==> src/rtl/if_fetch_unit.sv <==
// Instruction-fetch front end: owns the PC, sequences variable-latency imem
// requests (req/ack), obeys the PCWrite stall and ID-stage redirects, and
// presents the fetched word (or a bubble) to the IF/ID register.
module if_fetch_unit #(
  parameter logic [31:0] RESET_PC    = 32'h0000_0000,
  parameter logic [31:0] BUBBLE_INST = 32'h0400_0000
) (
  input  logic        clk,
  input  logic        rst,
  input  logic        PCWrite,
  input  logic        Redirect,
  input  logic [31:0] Redirect_PC,
  output logic        imem_req,
  output logic [31:0] imem_addr,
  input  logic        imem_ack,
  input  logic [31:0] imem_rdata,
  output logic [31:0] IF_PC,
  output logic [31:0] IF_Inst,
  output logic        IF_Valid
);

  // StDiscard: a redirected request is still outstanding and must be drained
  typedef enum logic [1:0] {
    StIdle    = 2'd0,
    StReq     = 2'd1,
    StDiscard = 2'd2,
    StHold    = 2'd3
  } state_e;

  state_e      r_state, w_state_next;
  logic [31:0] r_pc, w_pc_next;
  logic [31:0] r_req_addr, w_req_addr_next;
  logic [31:0] r_buf_inst, w_buf_inst_next;
  logic [31:0] r_buf_pc, w_buf_pc_next;
  logic [31:0] w_redir_pc;
  logic [31:0] w_seq_pc;

  assign w_redir_pc = {Redirect_PC[31:2], 2'b00};
  // Wraps naturally modulo 2^32
  assign w_seq_pc   = r_buf_pc + 32'd4;

  // State and datapath registers; reset abandons any outstanding request
  always_ff @(posedge clk or posedge rst) begin
    if (rst) begin
      r_state    <= StIdle;
      r_pc       <= RESET_PC;
      r_req_addr <= RESET_PC;
      r_buf_inst <= BUBBLE_INST;
      r_buf_pc   <= 32'h0;
    end else begin
      r_state    <= w_state_next;
      r_pc       <= w_pc_next;
      r_req_addr <= w_req_addr_next;
      r_buf_inst <= w_buf_inst_next;
      r_buf_pc   <= w_buf_pc_next;
    end
  end

  // Next-state logic; Redirect always beats PCWrite. req_addr latches the
  // post-edge pc on every entry into StReq.
  always_comb begin
    w_state_next    = r_state;
    w_pc_next       = r_pc;
    w_req_addr_next = r_req_addr;
    w_buf_inst_next = r_buf_inst;
    w_buf_pc_next   = r_buf_pc;
    unique case (r_state)
      StIdle: begin
        if (Redirect) w_pc_next = w_redir_pc;
        w_state_next    = StReq;
        w_req_addr_next = w_pc_next;
      end
      StReq: begin
        if (imem_ack) begin
          if (Redirect) begin
            w_pc_next       = w_redir_pc;
            w_req_addr_next = w_redir_pc;
            w_state_next    = StReq;
          end else begin
            w_buf_inst_next = imem_rdata;
            w_buf_pc_next   = r_req_addr;
            w_state_next    = StHold;
          end
        end else if (Redirect) begin
          // Request cannot be withdrawn; drain it and drop the data
          w_pc_next    = w_redir_pc;
          w_state_next = StDiscard;
        end
      end
      StDiscard: begin
        if (Redirect) w_pc_next = w_redir_pc;
        if (imem_ack) begin
          w_state_next    = StReq;
          w_req_addr_next = w_pc_next;
        end
      end
      StHold: begin
        if (Redirect) begin
          w_pc_next       = w_redir_pc;
          w_state_next    = StReq;
          w_req_addr_next = w_redir_pc;
        end else if (PCWrite) begin
          w_pc_next       = w_seq_pc;
          w_state_next    = StReq;
          w_req_addr_next = w_seq_pc;
        end
      end
      default: w_state_next = StIdle;
    endcase
  end

  // Outputs decoded from state only, so reset takes effect asynchronously
  always_comb begin
    imem_req  = (r_state == StReq) || (r_state == StDiscard);
    imem_addr = r_req_addr;
    IF_Valid  = (r_state == StHold);
    IF_Inst   = IF_Valid ? r_buf_inst : BUBBLE_INST;
    IF_PC     = IF_Valid ? w_seq_pc : 32'h0;
  end

endmodule

==> config.mk <==
export PLATFORM = ihp-sg13g2
export DESIGN_NAME = if_fetch_unit
export DESIGN_NICKNAME = d
export VERILOG_FILES = /design/src/rtl/if_fetch_unit.sv
export SDC_FILE = /design/constraint.sdc
export NUM_CORES = 1
export LEC_CHECK = 0
export BUFFER_PORTS_ARGS = -buffer_cell sg13g2_buf_4
export CAP_MARGIN = 20
export CORE_ASPECT_RATIO = 1.25
export CORE_MARGIN = 20
export CORE_UTILIZATION = 56
export CTS_CLUSTER_DIAMETER = 100
export CTS_CLUSTER_SIZE = 4
export DETAILED_ROUTE_END_ITERATION = 10
export PLACE_DENSITY_LB_ADDON = 0.2
export SYNTH_ARGS = -nofsm -noshare
export SYNTH_HDL_FRONTEND = slang
export SYNTH_SLANG_ARGS = --single-unit
==> constraint.sdc <==
create_clock -name clk -period 6.1 [get_ports clk]
set_input_delay 0.61 -clock clk [delete_from_list [all_inputs] [get_ports clk]]
set_output_delay 0.61 -clock clk [all_outputs]
set_load 0.02 [all_outputs]
==> ihp-sg13g2_excerpts/config.mk <==
# Some lines of ihp-sg13g2/config.mk
# A value set with ?= is a default, which the design's own settings replace.
export DONT_USE_CELLS += \
sg13g2_lgcp_1 \
sg13g2_sighold \
sg13g2_slgcp_1 \
sg13g2_dfrbp_2
export IO_PLACER_V ?= Metal2
export IO_PLACER_H ?= Metal3
export CORE_MARGIN ?= 17.5
export PLACE_DENSITY ?= 0.65
export MIN_ROUTING_LAYER    ?= Metal2
export MAX_ROUTING_LAYER    ?= Metal5
==> ihp-sg13g2_excerpts/tech.lef <==
# Some lines of ihp-sg13g2/lef/sg13g2_tech.lef
LAYER Metal1
  TYPE ROUTING ;
  DIRECTION HORIZONTAL ;
  PITCH 0.42 ;
  WIDTH 0.16 ;
END Metal1
LAYER Metal2
  TYPE ROUTING ;
  DIRECTION VERTICAL ;
  PITCH 0.48 ;
  WIDTH 0.20 ;
END Metal2
LAYER Metal3
  TYPE ROUTING ;
  DIRECTION HORIZONTAL ;
  PITCH 0.42 ;
  WIDTH 0.20 ;
END Metal3
LAYER Metal4
  TYPE ROUTING ;
  DIRECTION VERTICAL ;
  PITCH 0.48 ;
  WIDTH 0.20 ;
END Metal4
LAYER Metal5
  TYPE ROUTING ;
  DIRECTION HORIZONTAL ;
  PITCH 0.42 ;
  WIDTH 0.20 ;
END Metal5
# Some lines of ihp-sg13g2/lef/sg13g2_stdcell.lef
SITE CoreSite
  CLASS CORE ;
  SIZE 0.48 BY 3.78 ;
END CoreSite
==> ihp-sg13g2_excerpts/setRC.tcl <==
# Some lines of ihp-sg13g2/setRC.tcl
# Resistance in kohm and capacitance in pF, per um of wire. Final timing uses extracted values instead.
set_layer_rc -layer Metal2 -resistance 2.53519E-03 -capacitance 1.69121E-04
set_layer_rc -layer Metal3 -resistance 1.54329E-03 -capacitance 1.82832E-04
set_layer_rc -layer Metal4 -resistance 6.31424E-04 -capacitance 1.66454E-04
set_layer_rc -layer Metal5 -resistance 6.84051E-04 -capacitance 8.57431E-05
set_wire_rc -signal -resistance 2.07259E-03 -capacitance 1.73072E-04
set_wire_rc -clock -resistance 2.48603E-03 -capacitance 1.44812E-04
==> ihp-sg13g2_excerpts/cells.lib <==
/* Excerpt of the cell library that the flow read, with its values unchanged. It holds, for a
   selection of cell families, the type with the most instances after synthesis of run 1. Some cells
   of the worst setup path after synthesis of run 1 are included. Some of that path's arcs have
   their delay table, with only the index points near the path's slews and loads. Where several
   tables fit an arc's edges, the slowest sets its delay; tables that set no delay on this path are
   left out. Further tables are examples, with their first few index points only. Everything else is
   left out. */
/* ihp-sg13g2/lib/sg13g2_stdcell_typ_1p20V_25C.lib */
library (sg13g2_stdcell_typ_1p20V_25C) {
  delay_model : table_lookup;
  capacitive_load_unit (1,pf);
  leakage_power_unit : "1pW";
  time_unit : "1ns";
  voltage_unit : "1V";
  nom_temperature : 25;
  nom_voltage : 1.2;
  operating_conditions (sg13g2_stdcell_typ_1p20V_25C) {
    process : 1;
    temperature : 25;
    voltage : 1.2;
  }
  lu_table_template (TIMING_DELAY_7x7ds1) {
    variable_1 : input_net_transition;
    variable_2 : total_output_net_capacitance;
  }
  power_lut_template (passive_POWER_7x1ds1) {
    variable_1 : input_transition_time;
  }
  cell (sg13g2_buf_8) {
    area : 23.5872;
    pin (X) {
      direction : "output";
      function : "A";
      max_capacitance : 2.4;
      timing () {
        related_pin : "A";
        timing_sense : positive_unate;
        timing_type : combinational;
        cell_rise (TIMING_DELAY_7x7ds1) {
          index_1 ("0.0186, 0.0966, 0.174");
          index_2 ("0.001, 0.1872");
          values ( \
            "0.0558704, 0.128711", \
            "0.0936785, 0.167695", \
            "0.118276, 0.194256" \
          );
        }
      }
    }
    pin (A) {
      direction : "input";
      capacitance : 0.00856578;
    }
  }
  cell (sg13g2_dfrbpq_1) {
    area : 48.9888;
    cell_leakage_power : 510.516;
    pin (Q) {
      direction : "output";
      function : "IQ";
      max_capacitance : 0.3;
      timing () {
        related_pin : "CLK";
        timing_sense : non_unate;
        timing_type : rising_edge;
        cell_rise (TIMING_DELAY_7x7ds1) {
          index_1 ("0.0186, 0.0966");
          index_2 ("0.001, 0.0234");
          values ( \
            "0.156312, 0.221556", \
            "0.193883, 0.259702" \
          );
        }
      }
    }
    pin (CLK) {
      direction : "input";
      capacitance : 0.00276968;
      internal_power () {
        rise_power (passive_POWER_7x1ds1) {
          index_1 ("0.0186, 0.0966");
          values ( \
            "0.0110468, 0.0106605" \
          );
        }
      }
    }
    pin (D) {
      direction : "input";
      capacitance : 0.00141962;
    }
    pin (RESET_B) {
      direction : "input";
      capacitance : 0.00508666;
    }
    ff (IQ,IQN) {
      clear : "RESET_B'";
      clocked_on : "CLK";
      next_state : "D";
    }
  }
  cell (sg13g2_mux2_1) {
    area : 18.144;
    cell_leakage_power : 246.339;
    pin (X) {
      direction : "output";
      function : "(!S*A0)+(S*A1)";
      max_capacitance : 0.3;
    }
    pin (A0) {
      direction : "input";
      capacitance : 0.00278055;
    }
    pin (A1) {
      direction : "input";
      capacitance : 0.00288461;
    }
    pin (S) {
      direction : "input";
      capacitance : 0.00505031;
    }
  }
  cell (sg13g2_nand4_1) {
    area : 10.8864;
    pin (Y) {
      direction : "output";
      function : "!(A*B*C*D)";
      max_capacitance : 0.3;
      timing () {
        related_pin : "B";
        timing_sense : negative_unate;
        timing_type : combinational;
        cell_fall (TIMING_DELAY_7x7ds1) {
          index_1 ("0.0186, 0.0966");
          index_2 ("0.001, 0.0234, 0.039");
          values ( \
            "0.0712232, 0.249198, 0.371532", \
            "0.0971045, 0.281225, 0.404159" \
          );
        }
      }
    }
    pin (A) {
      direction : "input";
      capacitance : 0.00287103;
    }
    pin (B) {
      direction : "input";
      capacitance : 0.00301034;
    }
    pin (C) {
      direction : "input";
      capacitance : 0.00302907;
    }
    pin (D) {
      direction : "input";
      capacitance : 0.00299934;
    }
  }
  cell (sg13g2_nor4_2) {
    area : 21.7728;
    pin (Y) {
      direction : "output";
      function : "!(A+B+C+D)";
      max_capacitance : 0.6;
      timing () {
        related_pin : "C";
        timing_sense : negative_unate;
        timing_type : combinational;
        cell_rise (TIMING_DELAY_7x7ds1) {
          index_1 ("0.0966, 0.174");
          index_2 ("0.001, 0.0468, 0.078");
          values ( \
            "0.115165, 0.392629, 0.577629", \
            "0.13108, 0.416917, 0.602156" \
          );
        }
      }
    }
    pin (A) {
      direction : "input";
      capacitance : 0.00575888;
    }
    pin (B) {
      direction : "input";
      capacitance : 0.00571716;
    }
    pin (C) {
      direction : "input";
      capacitance : 0.00567206;
    }
    pin (D) {
      direction : "input";
      capacitance : 0.00553397;
    }
  }
  cell (sg13g2_o21ai_1) {
    area : 9.072;
    cell_leakage_power : 126.64;
    pin (Y) {
      direction : "output";
      function : "!((A1+A2)*B1)";
      max_capacitance : 0.3;
    }
    pin (A1) {
      direction : "input";
      capacitance : 0.00337155;
    }
    pin (A2) {
      direction : "input";
      capacitance : 0.0033406;
    }
    pin (B1) {
      direction : "input";
      capacitance : 0.00320963;
    }
  }
  cell (sg13g2_xnor2_1) {
    area : 14.5152;
    pin (Y) {
      direction : "output";
      function : "!(A^B)";
      max_capacitance : 0.3;
      timing () {
        related_pin : "B";
        timing_sense : positive_unate;
        timing_type : combinational;
        when : "A";
        cell_fall (TIMING_DELAY_7x7ds1) {
          index_1 ("0.0186, 0.0966, 0.174");
          index_2 ("0.001, 0.0234, 0.039");
          values ( \
            "0.0719399, 0.16319, 0.226812", \
            "0.103958, 0.197621, 0.261463", \
            "0.124748, 0.219568, 0.283388" \
          );
        }
      }
    }
    pin (A) {
      direction : "input";
      capacitance : 0.00562179;
    }
    pin (B) {
      direction : "input";
      capacitance : 0.00508831;
    }
  }
}
### Cells and area after synthesis of run 1, for the excerpt's cell types

Cells by type:

| library cell | count | area (um^2) |
|---|---|---|
| dfrbpq_1 | 130 | 6368.5 |
| o21ai_1 | 69 | 626.0 |
| mux2_1 | 65 | 1179.4 |
| nand4_1 | 19 | 206.8 |
| xnor2_1 | 17 | 246.8 |
| buf_8 | 5 | 117.9 |
| nor4_2 | 2 | 43.5 |
| other types (24) | 431 | 3832.3 |
| all cells | 738 | 12621.3 |

### Cell delays on the worst setup path before layout of run 1

Ideal clock, no wire load.

| start of the path | value |
|---|---|
| path kind | reg-to-output |
| clock arrival at the launching flip-flop | 0.0000 ns |

Arc by arc:

| library cell | timing arc | transitions | slew at the input (ns) | fanout | output load (pF) | arc delay (ns) | arrival at the output (ns) |
|---|---|---|---|---|---|---|---|
| dfrbpq_1 | CLK to Q | rise to rise | 0.0000 | 1 | 0.0087 | 0.1698 | 0.1698 |
| buf_8 | A to X | rise to rise | 0.0467 | 6 | 0.0198 | 0.0769 | 0.2467 |
| nand4_1 | B to Y | rise to fall | 0.0247 | 3 | 0.0122 | 0.1626 | 0.4092 |
| nor4_2 | C to Y | fall to rise | 0.1698 | 2 | 0.0118 | 0.1977 | 0.6069 |
| buf_8 | A to X | rise to rise | 0.1721 | 10 | 0.0290 | 0.1291 | 0.7360 |
| nand4_1 | C to Y | rise to fall | 0.0349 | 2 | 0.0101 | 0.1570 | 0.8929 |
| xnor2_1 | B to Y | fall to fall | 0.1505 | 2 | 0.0064 | 0.1410 | 1.0339 |
| nor2_1 | A to Y | fall to rise | 0.0622 | 1 | 0.0200 | 0.1698 | 1.2037 |

| end of the path | value |
|---|---|
| arrival | 1.2037 ns |
| required time | 5.4900 ns |
| setup slack | 4.2863 ns |

==> results summary, run 1 <==
The run finished, with violations left. The checks that failed: fanout limit. The aggregate global-route resource usage came out at 11.4%.

The number of storage elements in the synthesis netlist is between 100 and 150. After the last flow step, the layout net total stands at approximately 1000. The number of max-slew violations in the final report is 0. The synthesis-to-layout area growth is 31.1%. By area, the combinational part of the netlist is dominated by simple AND/OR/NAND/NOR gates. The clock reaches the later pin of the worst-skew pair after approximately 0.36 ns. For the worst setup path, the data required time is about 5.5 ns. The post-synthesis cell count came out at 738.

The actual slew at the worst max-slew pin came out at 1.11 ns. TritonCTS built the clock tree. The final period utilization came out at a little under half.

The fraction of final layout cells sized beyond drive strength 1 came out at between 20% and 30%. The post-synthesis net count came out at 807. The global placer's final weighted congestion is roughly 0.58. The routed design has approximately 30000 µm of wire. By startpoint and endpoint, the worst setup path is classified as reg -> out. The first global-routing pass estimated approximately 47000 µm of wire. The quantity of hold-fixing buffers added after cts came out at 0.

The number of post-CTS setup repair buffers came out at 0. For this design the static power due to leakage is roughly 0.47 µW. The y dimension of the die is slightly above 200 µm. The part of the total power dissipated in sequential elements came out at ~47%. The synthesized design spends more area on one cell type than any other, namely sg13g2_dfrbpq_1. The worst-case vdd ir drop came out at about 0.0065 V. The arrival time of the worst setup path is between 2 and 2.5 ns. For the final routed database, the setup TNS stands at 0 ns. The fmax is about 350 MHz.

The analysis attributes to net switching a power of ~900 µW. In this run the deepest clock path goes through 3 buffers. The cell area power density is 216 nW/µm².

The post-synthesis share of cell area spent on and, or, nand and nor gates came out at between 15 and 20%. The worst clock skew on the final layout is between 0.006 and 0.007 ns. The overall die width came out at 174 µm. STA classifies the critical path startpoint as a register. The layout has 925 filler cells. The die footprint came out at between 30000 and 40000 µm². Summed over all nets, the half-perimeter wirelength after detailed placement is about 24000 µm. The final instance count without filler cells is a little under 1000. The core utilization of the finished layout came out at between 70% and 80%. The total congestion overflow after global routing came out at 0. The antenna diode count came out at 0. Setup slack on the critical path of the routed design comes to between 3 and 4 ns. The post-cts repair resize count came out at 0. Setup repair after global routing left no endpoint under its margin. The setup-violating endpoint count in the final report is 0.

The total clock sinks is 130. The total number of vias came out at 6417. The fraction of power spent switching nets came out at between 20% and 30%. Yosys attributes the largest share of cell area to sg13g2_dfrbpq_1, sg13g2_mux2_1, sg13g2_o21ai_1, sg13g2_nand2_1, sg13g2_a22oi_1. The cell area that synthesis handed to floorplanning was around 13000 µm².

The site row count is between 40 and 50. The maximum number of pins on one net before global-route repair is 17. The post-detailed-route count of antenna-violating nets is 0. The count of TritonRoute iterations in the first routing pass came out at 5. STA classifies the critical path endpoint as an output pin. The number of clock buffers inserted by TritonCTS is between 40 and 50. The initial cell density of the core came out at about 58%. The number of max-cap violations came out at 0. The clock network burns 30.5% of the power. The internal portion of the total power is ~2700 µW.

The hold violation total from the final report came out at 0. The fraction of post-synthesis cell area in the top cell type by area came out at between 50% and 60%. Dividing the detail-routed wire length by the instance count gives 31.3 µm.

In this run the worst path has a maximum fanout of 8. The core region is 21800 µm². The compound-cell area share of the yosys netlist is 13.2%.

The number of unique standard cell types used by synthesis came out at 31. The remaining routing DRC violations is 0. The combinational share of power came out at 23.0%. The post-placement worst setup slack came out at around 3.4 ns. The CTS H-tree depth is 5. The well-tap cell count is 0. The tree is rooted in a sg13g2_buf_8. Sequential cells were found to cover about half of the synthesized design area. The relative max-transition margin is 55.6%.

The number of placed cells counting well taps is 926. The post-route minimum period is between 2 and 3 ns. After clock tree synthesis, the clock-pin slew on the worst setup and hold paths is ~0.02 ns. In this run the count of I/O pins placed on the die edge is 167. The multiplexer share of the synthesized area is a little under a tenth. The worst slack on hold paths came out at approximately 0.30 ns.

The detailed router's first-iteration violation count is 371. The path class of the lowest-slack min-delay path is reg -> reg. Dividing the detail-routed via count by the number of cells gives ~6.6. The initial antenna violation count is 0.

The number of max-fanout violations in the final report is 1. The port buffer count came out at 164. The number of global-route vias before repair is between 6000 and 7000. The average cell area after synthesis came out at 17.1 µm². For this run, the number of Yosys warnings is 1. The post-synthesis xor/xnor area fraction is under 10%.
per-layer routing:
metal / share of wire, % / routed length (µm) / up-vias / global-route usage, %
Metal2: 54 / 16400 / 3010 / 30.6
Metal1: - / - / 3154 / -
Metal4: 3.9 / 1210 / 0 / 0.0510
Metal3: 42 / 12900 / 253 / 16.8
Metal5: 0 / 0 / - / 0
area by class of cell:
class / count / area (µm²) / area share [%]
sequential: 130 / 6370 / 38.5
multi-input combinational: 511 / 5470 / 33.1
timing repair buffer: 249 / 3000 / 18.1
clock buffer: 49 / 1500 / 9.09
inverter: 36 / 196 / 1.18
clock inverter: 2 / 10.9 / 0.0658
critical path, cell delays in order (launching register included):
cell and delay, ns:
sg13g2_dfrbpq_1 0.25, sg13g2_nand2_1 0.30, sg13g2_inv_1 0.32, sg13g2_buf_1 0.24, sg13g2_buf_1 0.17, sg13g2_buf_1 0.16, sg13g2_buf_1 0.18, sg13g2_and2_1 0.13
sg13g2_buf_4 0.10
power by group through the flow:
| stage | registers, µW | logic [µW] | clock network (µW) |
|---|---|---|---|
| after floorplan | 1650 | 487 | 0 |
| after global placement | 1660 | 798 | 0 |
| after detailed placement | 1660 | 818 | 0 |
| after CTS | 1660 | 826 | 1090 |
| after global routing | 1680 | 888 | 1140 |
| final | 1660 | 824 | 1090 |
worst paths after layout:
path                               startpoint             end  slack (ns)  cells after the start
worst max register to register     r_state[0]  r_buf_inst[12]        3.93                      5
max in group asynchronous                 rst    imem_addr[7]        4.18                      7
worst max-delay path               r_state[1]     IF_Inst[31]        3.26                      8
min in group asynchronous                 rst  r_buf_inst[21]        0.57                      2
worst min-delay path            imem_addr[21]    r_buf_pc[21]        0.30                      2
worst min register to register  imem_addr[21]    r_buf_pc[21]        0.30                      2
flip-flops by register name (all words and copies together) (netlist names):
| signal | flops |
|---|---|
| r_pc | 32 |
| r_buf_inst | 32 |
| r_state | 2 |
| imem_addr | 32 |
| r_buf_pc | 32 |
cell usage after synthesis, drive strengths merged:
master  instances
xor2            8
and4            1
a221oi         14
a22oi          40
o21ai          69
or4             1
nor2b          20
nand2b          4
and2           43
nand4          19
buf            61
or3             1
and3            6
nand3b          5
nor4           10
nand3          14
xnor2          17
nor3           14
dfrbpq        130
a21o            9
or2             6
mux2           65
nand2          63
inv            36
nor2           50
a21oi          32
per-stage QoR:
| step | area, µm² | power [µW] |
|---|---|---|
| detailed placement | 15000 | 2480 |
| global placement | 15000 | 2450 |
| CTS | 16500 | 3580 |
| floorplan | 12600 | 2140 |
| global route | 16500 | 3710 |
| finish | 16500 | 3570 |
placed cells by master (no fill, tap or decap), drive strengths merged, types with 19 or more instances in the layout:
cell    count
nand2      63
o21ai      69
a22oi      40
and2       43
inv        38
dfrbpq    130
a21oi      32
buf       298
nor2       50
nand4      19
mux2       65
nor2b      20
kinds of logic after synthesis:
family / count (synthesis)
compound gates: 164
xor+xnor: 25
buf+inv: 97
flops: 130
mux: 65
simple gates: 257
Power figures use the tool's default switching activity.
==> run 2: changes to the inputs <==
- CORE_UTILIZATION: 56 -> 55
- clock period: 6.1 -> 2.67 ns (I/O delays scaled with it)
==> results summary, run 2 (same netlist as run 1, synthesis figures left out) <==
Outcome: finished, violations left (unchanged). Violated checks: fanout limit (unchanged). The core area came out at 22400 µm² (was 21800 µm²). The number of post-CTS setup repair buffers came to 0 (unchanged). The path class of the lowest-slack min-delay path was in -> reg (was reg -> reg). The count of TritonRoute iterations in the first routing pass is 4 (was 5).

The remaining routing DRC violations came out at 0 (unchanged). The antenna diode count came to 0 (unchanged). The maximum number of pins on one net before global-route repair is 17 (unchanged). Leading cell types in the layout, fill and taps excluded: sg13g2_buf_4, sg13g2_dfrbpq_1, sg13g2_buf_1 (unchanged). The area after detailed placement came to 15100 µm² (was 15000 µm²). The synthesis-to-layout area growth came out at 31.6% (was 31.1%). The detailed router's first-iteration violation count came out at 469 (was 371). The largest delay contributor family on the critical path was simple AND/OR/NAND/NOR gates (was buffers and inverters).

The y dimension of the die came to 209 µm (was 208 µm). The cell area power density is 491 nW/µm² (was 216 nW/µm²). The total clock sinks came out at 130 (unchanged).

The post-detailed-placement half-perimeter wirelength is 23600 µm (was 23700 µm). The fraction of final layout cells sized beyond drive strength 1 is 22.6% (was 22.1%). The total length of routed wires came out at 30400 µm (was 30600 µm). The number of max-slew violations in the final report came out at 0 (unchanged). The number of clock buffers inserted by TritonCTS is 49 (unchanged). The fmax is approximately 440 MHz.

The worst-case vdd ir drop was 0.0105 V (was 0.00655 V). The post-cts repair resize count was 0 (unchanged). The overall power of the completed layout is 8160 µW (was 3570 µW). The number of global-route vias before repair came out at 6557 (was 6491). The required time of the critical path is 2.40 ns (was 5.49 ns). The sort of element at the end of the critical path is an output pin (unchanged). The largest fanout on the critical path is 7 (was 8). The relative max-transition margin came out at 77.6% (was 55.6%). The clock transition at the registers of the reported paths came out at 0.02 ns (about the same). The total congestion overflow after global routing was 0 (unchanged). Setup repair after global routing missed its margin: false (unchanged).

The worst clock skew on the final layout came out at 0.0131 ns (was 0.00687 ns). The TritonCTS clock tree is built (unchanged). The overall die width came out at 176 µm (was 174 µm). The critical path class is reg -> out (unchanged). The post-placement worst setup slack came out at 0.780 ns (was 3.44 ns). The port buffer count came to 164 (unchanged). The slack of the critical path was 0.387 ns (was 3.26 ns). The clock period could shrink to approximately 2.3 ns. The die footprint came out at 36700 µm² (was 36200 µm²). The setup-violating endpoint count in the final report is 0 (unchanged).

The global placer's final weighted congestion came out at 0.569 (was 0.582). The number of buffers on the longest clock path was 3 (unchanged). The mean number of vias per cell is 6.55 (was 6.57). The actual slew at the worst max-slew pin came out at 0.562 ns (was 1.11 ns). The area occupied by registers came out at 6370 µm² (unchanged).

The most frequent standard cell in the layout excluding fill and tap cells was sg13g2_buf_4 (unchanged). The number of placed I/O pins is 167 (unchanged). The static leakage came out at 0.514 µW (was 0.471 µW).

The post-route cell area came out at 16600 µm² (was 16500 µm²). The post-detailed-route count of antenna-violating nets came out at 0 (unchanged). The number of max-fanout violations in the final report is 1 (unchanged). The area of the multi-input gates is 5470 µm² (unchanged). The net count reported at finish is 1053 (was 1046). The aggregate global-route resource usage is 11.1% (was 11.4%). The initial antenna violation count came to 0 (unchanged). The combined buffer and inverter count along the critical path came out at 2 (was 6). The number of max-cap violations is 0 (unchanged).

The worst slack on hold paths came out at 0.0492 ns (was 0.296 ns). The site row count came out at 44 (was 43). The cell with the largest stage delay on the worst path is sg13g2_nand3_1 (was sg13g2_inv_1). The nature of the critical path startpoint is a register (unchanged). The arrival time of the worst setup path is 2.02 ns (was 2.23 ns). The well-tap cell count is 0 (unchanged). The hold violation total from the final report is 0 (unchanged).

The master cell of the clock root buffer is sg13g2_buf_8 (unchanged). The initial cell density of the core is 56.3% (was 58.0%). The summed negative setup slack over all endpoints came out at 0 ns (unchanged).

The total number of vias came out at 6446 (was 6417). Ordered cell list for the critical path: nand4_1 -> buf_1 -> nor4_2 -> nand3_1 -> xnor2_1 -> nor2_1 -> buf_4 (was nand2_1 -> inv_1 -> buf_1 -> buf_1 -> buf_1 -> buf_1 -> and2_1 -> buf_4). The first-pass GRT wire length is 47000 µm (was 47100 µm). The quantity of hold-fixing buffers added after cts is 0 (unchanged). The CTS H-tree depth is 5 (unchanged).

The count of filler cells inserted in the layout was 953 (was 925). In the finished design, the share of the clock period the worst path needs comes to between 80% and 90%. The worst stage delay on the critical path was 0.32 ns (about the same). The routed length per instance came out at 30.9 µm (was 31.3 µm). The clock network latency to the later pin of the worst-skew pair is 0.37 ns (was 0.36 ns).
run 2: metal layers:
layer	track usage (%)	part of all wire [%]	wire length (µm)
Metal3	16.2	42	12600
Metal4	0.0607	4.6	1410
Metal2	29.7	54	16300
Metal5	0	0.12	37
run 2: final timing paths:
check	from	endpoint	slack, ns	cells past startpoint
max	r_buf_pc[3]	IF_PC[20]	0.39	7
min	imem_rdata[26]	r_buf_inst[26]	0.05	2
max reg2reg	r_state[0]	imem_addr[21]	0.85	8
min reg2reg	r_buf_inst[26]	r_buf_inst[26]	0.30	2
max in group asynchronous	rst	r_pc[7]	1.76	5
min in group asynchronous	rst	r_pc[19]	0.19	2
run 2: per-stage QoR:
stage / util [%] / std cells
2_1_floorplan: - / 738
4_1_cts: 74.0 / 984
3_5_place_dp: 67.3 / 933
5_1_grt: 74.0 / 984
6_report: 74.0 / 984
3_3_place_gp: 67.3 / 933
run 2: report_power, final:
group          internal, µW  switching (µW)  total [µW]
sequential             3440             354        3800
combinational           895             978        1870
clock                  1770             712        2490
total                  6110            2040        8160
run 2: cell type report:
class	instances	share of cell area, %
multi-input combinational	511	32.9
timing repair buffer	256	18.4
inverter	36	1.19
clock inverter	2	0.0655
clock buffer	49	9.06
sequential	130	38.3
run 2: worst register-to-register path: stages (launching register included):
cell,delay [ns]
sg13g2_dfrbpq_1,0.20
sg13g2_buf_1,0.18
sg13g2_xor2_1,0.20
sg13g2_inv_1,0.06
sg13g2_o21ai_1,0.45
sg13g2_buf_1,0.30
sg13g2_buf_1,0.18
sg13g2_a221oi_1,0.06
sg13g2_a22oi_1,0.08
==> run 3: changes to the inputs <==
- SLEW_MARGIN: default -> 20
- clock period: 2.67 -> 2.5 ns (I/O delays scaled with it)
==> results summary, run 3 (same netlist as run 1, synthesis figures left out) <==
The core area came out at 22400 µm² (unchanged). The worst-case register-to-register setup slack is 0.60 ns (was 0.85 ns). The number of max-fanout violations in the final report was 1 (unchanged).

The setup-violating endpoint count in the final report was 0 (unchanged). The CTS H-tree depth was 5 (unchanged). The post-detailed-route count of antenna-violating nets is 0 (unchanged). The static leakage is 0.512 µW (was 0.514 µW).

The hold violation total from the final report came out at 0 (unchanged). The synthesis-to-layout area growth came to 31.6% (about the same). The count of filler cells inserted in the layout was 960 (was 953). The nature of the critical path startpoint is a register (unchanged).

The remaining routing DRC violations came to 0 (unchanged). The actual slew at the worst max-slew pin is 0.409 ns (was 0.562 ns). The net count reported at finish came out at 1053 (unchanged). The total clock sinks came to 130 (unchanged). The final period utilization is about nine tenths. The clock transition at the registers of the reported paths is 0.02 ns (about the same). The mean number of vias per cell is 6.55 (about the same). The global placer's final weighted congestion is 0.569 (about the same).

The number of max-slew violations in the final report was 0 (unchanged). Leading cell types in the layout, fill and taps excluded: sg13g2_buf_4, sg13g2_dfrbpq_1, sg13g2_buf_1 (unchanged). The y dimension of the die came out at 209 µm (unchanged).

The quantity of hold-fixing buffers added after cts was 0 (unchanged). The worst slack on hold paths came out at 0.0354 ns (was 0.0492 ns). The antenna diode count is 0 (unchanged). The number of clock buffers inserted by TritonCTS came out at 49 (unchanged). The worst hold path stage count is 2 (unchanged). The count of TritonRoute iterations in the first routing pass came out at 5 (was 4). The most frequent standard cell in the layout excluding fill and tap cells is sg13g2_buf_4 (unchanged).

The total length of routed wires came to 30200 µm (was 30400 µm). The critical path class is reg -> out (unchanged). The largest fanout on the critical path came out at 7 (unchanged). The number of post-CTS setup repair buffers came out at 0 (unchanged). The total congestion overflow after global routing is 0 (unchanged).

The number of max-cap violations came to 0 (unchanged). The required time of the critical path is 2.25 ns (was 2.40 ns). The overall die width is 176 µm (unchanged). The cell area power density came out at 525 nW/µm² (was 491 nW/µm²).

The area of the multi-input gates is 5470 µm² (unchanged). The die footprint was 36700 µm² (unchanged). The well-tap cell count came to 0 (unchanged).

The aggregate global-route resource usage came out at 11.1% (about the same). The detailed router's first-iteration violation count came out at 368 (was 469). The post-route minimum period is around 2.3 ns. The post-route cell area is 16600 µm² (about the same). The area after detailed placement is 15100 µm² (about the same). The arrival time of the worst setup path came out at 2.02 ns (about the same). The relative max-transition margin was 83.7% (was 77.6%). Violated checks: fanout limit (unchanged). The overall power of the completed layout is 8710 µW (was 8160 µW).

The post-detailed-placement half-perimeter wirelength came out at 23800 µm (was 23600 µm). The routed length per instance was 30.7 µm (was 30.9 µm). Outcome: finished, violations left (unchanged). The worst-case vdd ir drop is 0.00957 V (was 0.0105 V). The area occupied by registers is 6370 µm² (unchanged). The first-pass GRT wire length was 46600 µm (was 47000 µm). The TritonCTS clock tree was built (unchanged). The fraction of final layout cells sized beyond drive strength 1 is 22.5% (was 22.6%).

Setup repair after global routing missed its margin: false (unchanged). The worst clock skew on the final layout was 0.00513 ns (was 0.0131 ns). The number of cells traversed by the worst register-to-register path came to 7 (was 8). The port buffer count is 164 (unchanged). The total number of vias is 6450 (was 6446).

The maximum number of pins on one net before global-route repair is 17 (unchanged). The post-cts repair resize count came to 0 (unchanged). The site row count is 44 (unchanged). The initial cell density of the core was 56.3% (unchanged). The summed negative setup slack over all endpoints is 0 ns (unchanged).

The path class of the lowest-slack min-delay path was in -> reg (unchanged). The number of global-route vias before repair came out at 6615 (was 6557). The clock network latency to the later pin of the worst-skew pair is 0.36 ns (was 0.37 ns). The initial antenna violation count is 0 (unchanged). The sort of element at the end of the critical path is an output pin (unchanged). The master cell of the clock root buffer is sg13g2_buf_8 (unchanged). The number of placed I/O pins is 167 (unchanged).

The number of buffers on the longest clock path came out at 3 (unchanged). For this run, the top clock speed supported by timing is 441 MHz. The core utilization of the finished layout was 74.0% (about the same).
==> run 3: cell types whose count changed in the layout (fill, tap and decap cells not counted) <==
cell / before / now
sg13g2_buf_2: 5 / 4
sg13g2_buf_1: 87 / 88
==> run 3: metrics by stage <==
step / std cells / setup slack (ns)
global placement: 933 / 0.657
CTS: 984 / 0.230
finish: 984 / 0.232
detailed placement: 933 / 0.603
global route: 984 / 0.0954
floorplan: 738 / 0.905
==> run 3: per-layer routing <==
metal / up-vias / GRT usage (%) / wire [µm]
Metal5: - / 0 / 9
Metal4: 2 / 0.291 / 1430
Metal3: 238 / 16.5 / 13000
Metal2: 3022 / 28.9 / 15800
Metal1: 3188 / - / -
==> run 3: final cells by class <==
class	count	share of cell area (%)
Inverter	36	1.19
Sequential cell	130	38.3
Clock inverter	2	0.0656
Timing Repair Buffer	256	18.4
Multi-Input combinational cell	511	32.9
Clock buffer	49	9.06
==> run 3: power by group <==
part	total [µW]	internal, µW	switching, µW
clock network	2660	1890	761
registers	4060	3680	378
logic	2000	956	1050
==> run 3: critical path, stage by stage, from the launching register on <==
cell and delay, ns:
sg13g2_dfrbpq_1 0.24, sg13g2_nand4_1 0.25, sg13g2_buf_1 0.17, sg13g2_nor4_2 0.32, sg13g2_nand3_1 0.33, sg13g2_xnor2_1 0.15
sg13g2_nor2_1 0.07, sg13g2_buf_4 0.13
==> run 3: final timing paths <==
| kind | from | endpoint |
|---|---|---|
| max | r_buf_pc[4] | IF_PC[20] |
| min | imem_rdata[26] | r_buf_inst[26] |
| max reg2reg | r_state[0] | r_buf_inst[23] |
| min reg2reg | r_buf_inst[26] | r_buf_inst[26] |
| max in group asynchronous | rst | imem_addr[22] |
| min in group asynchronous | rst | r_buf_inst[13] |
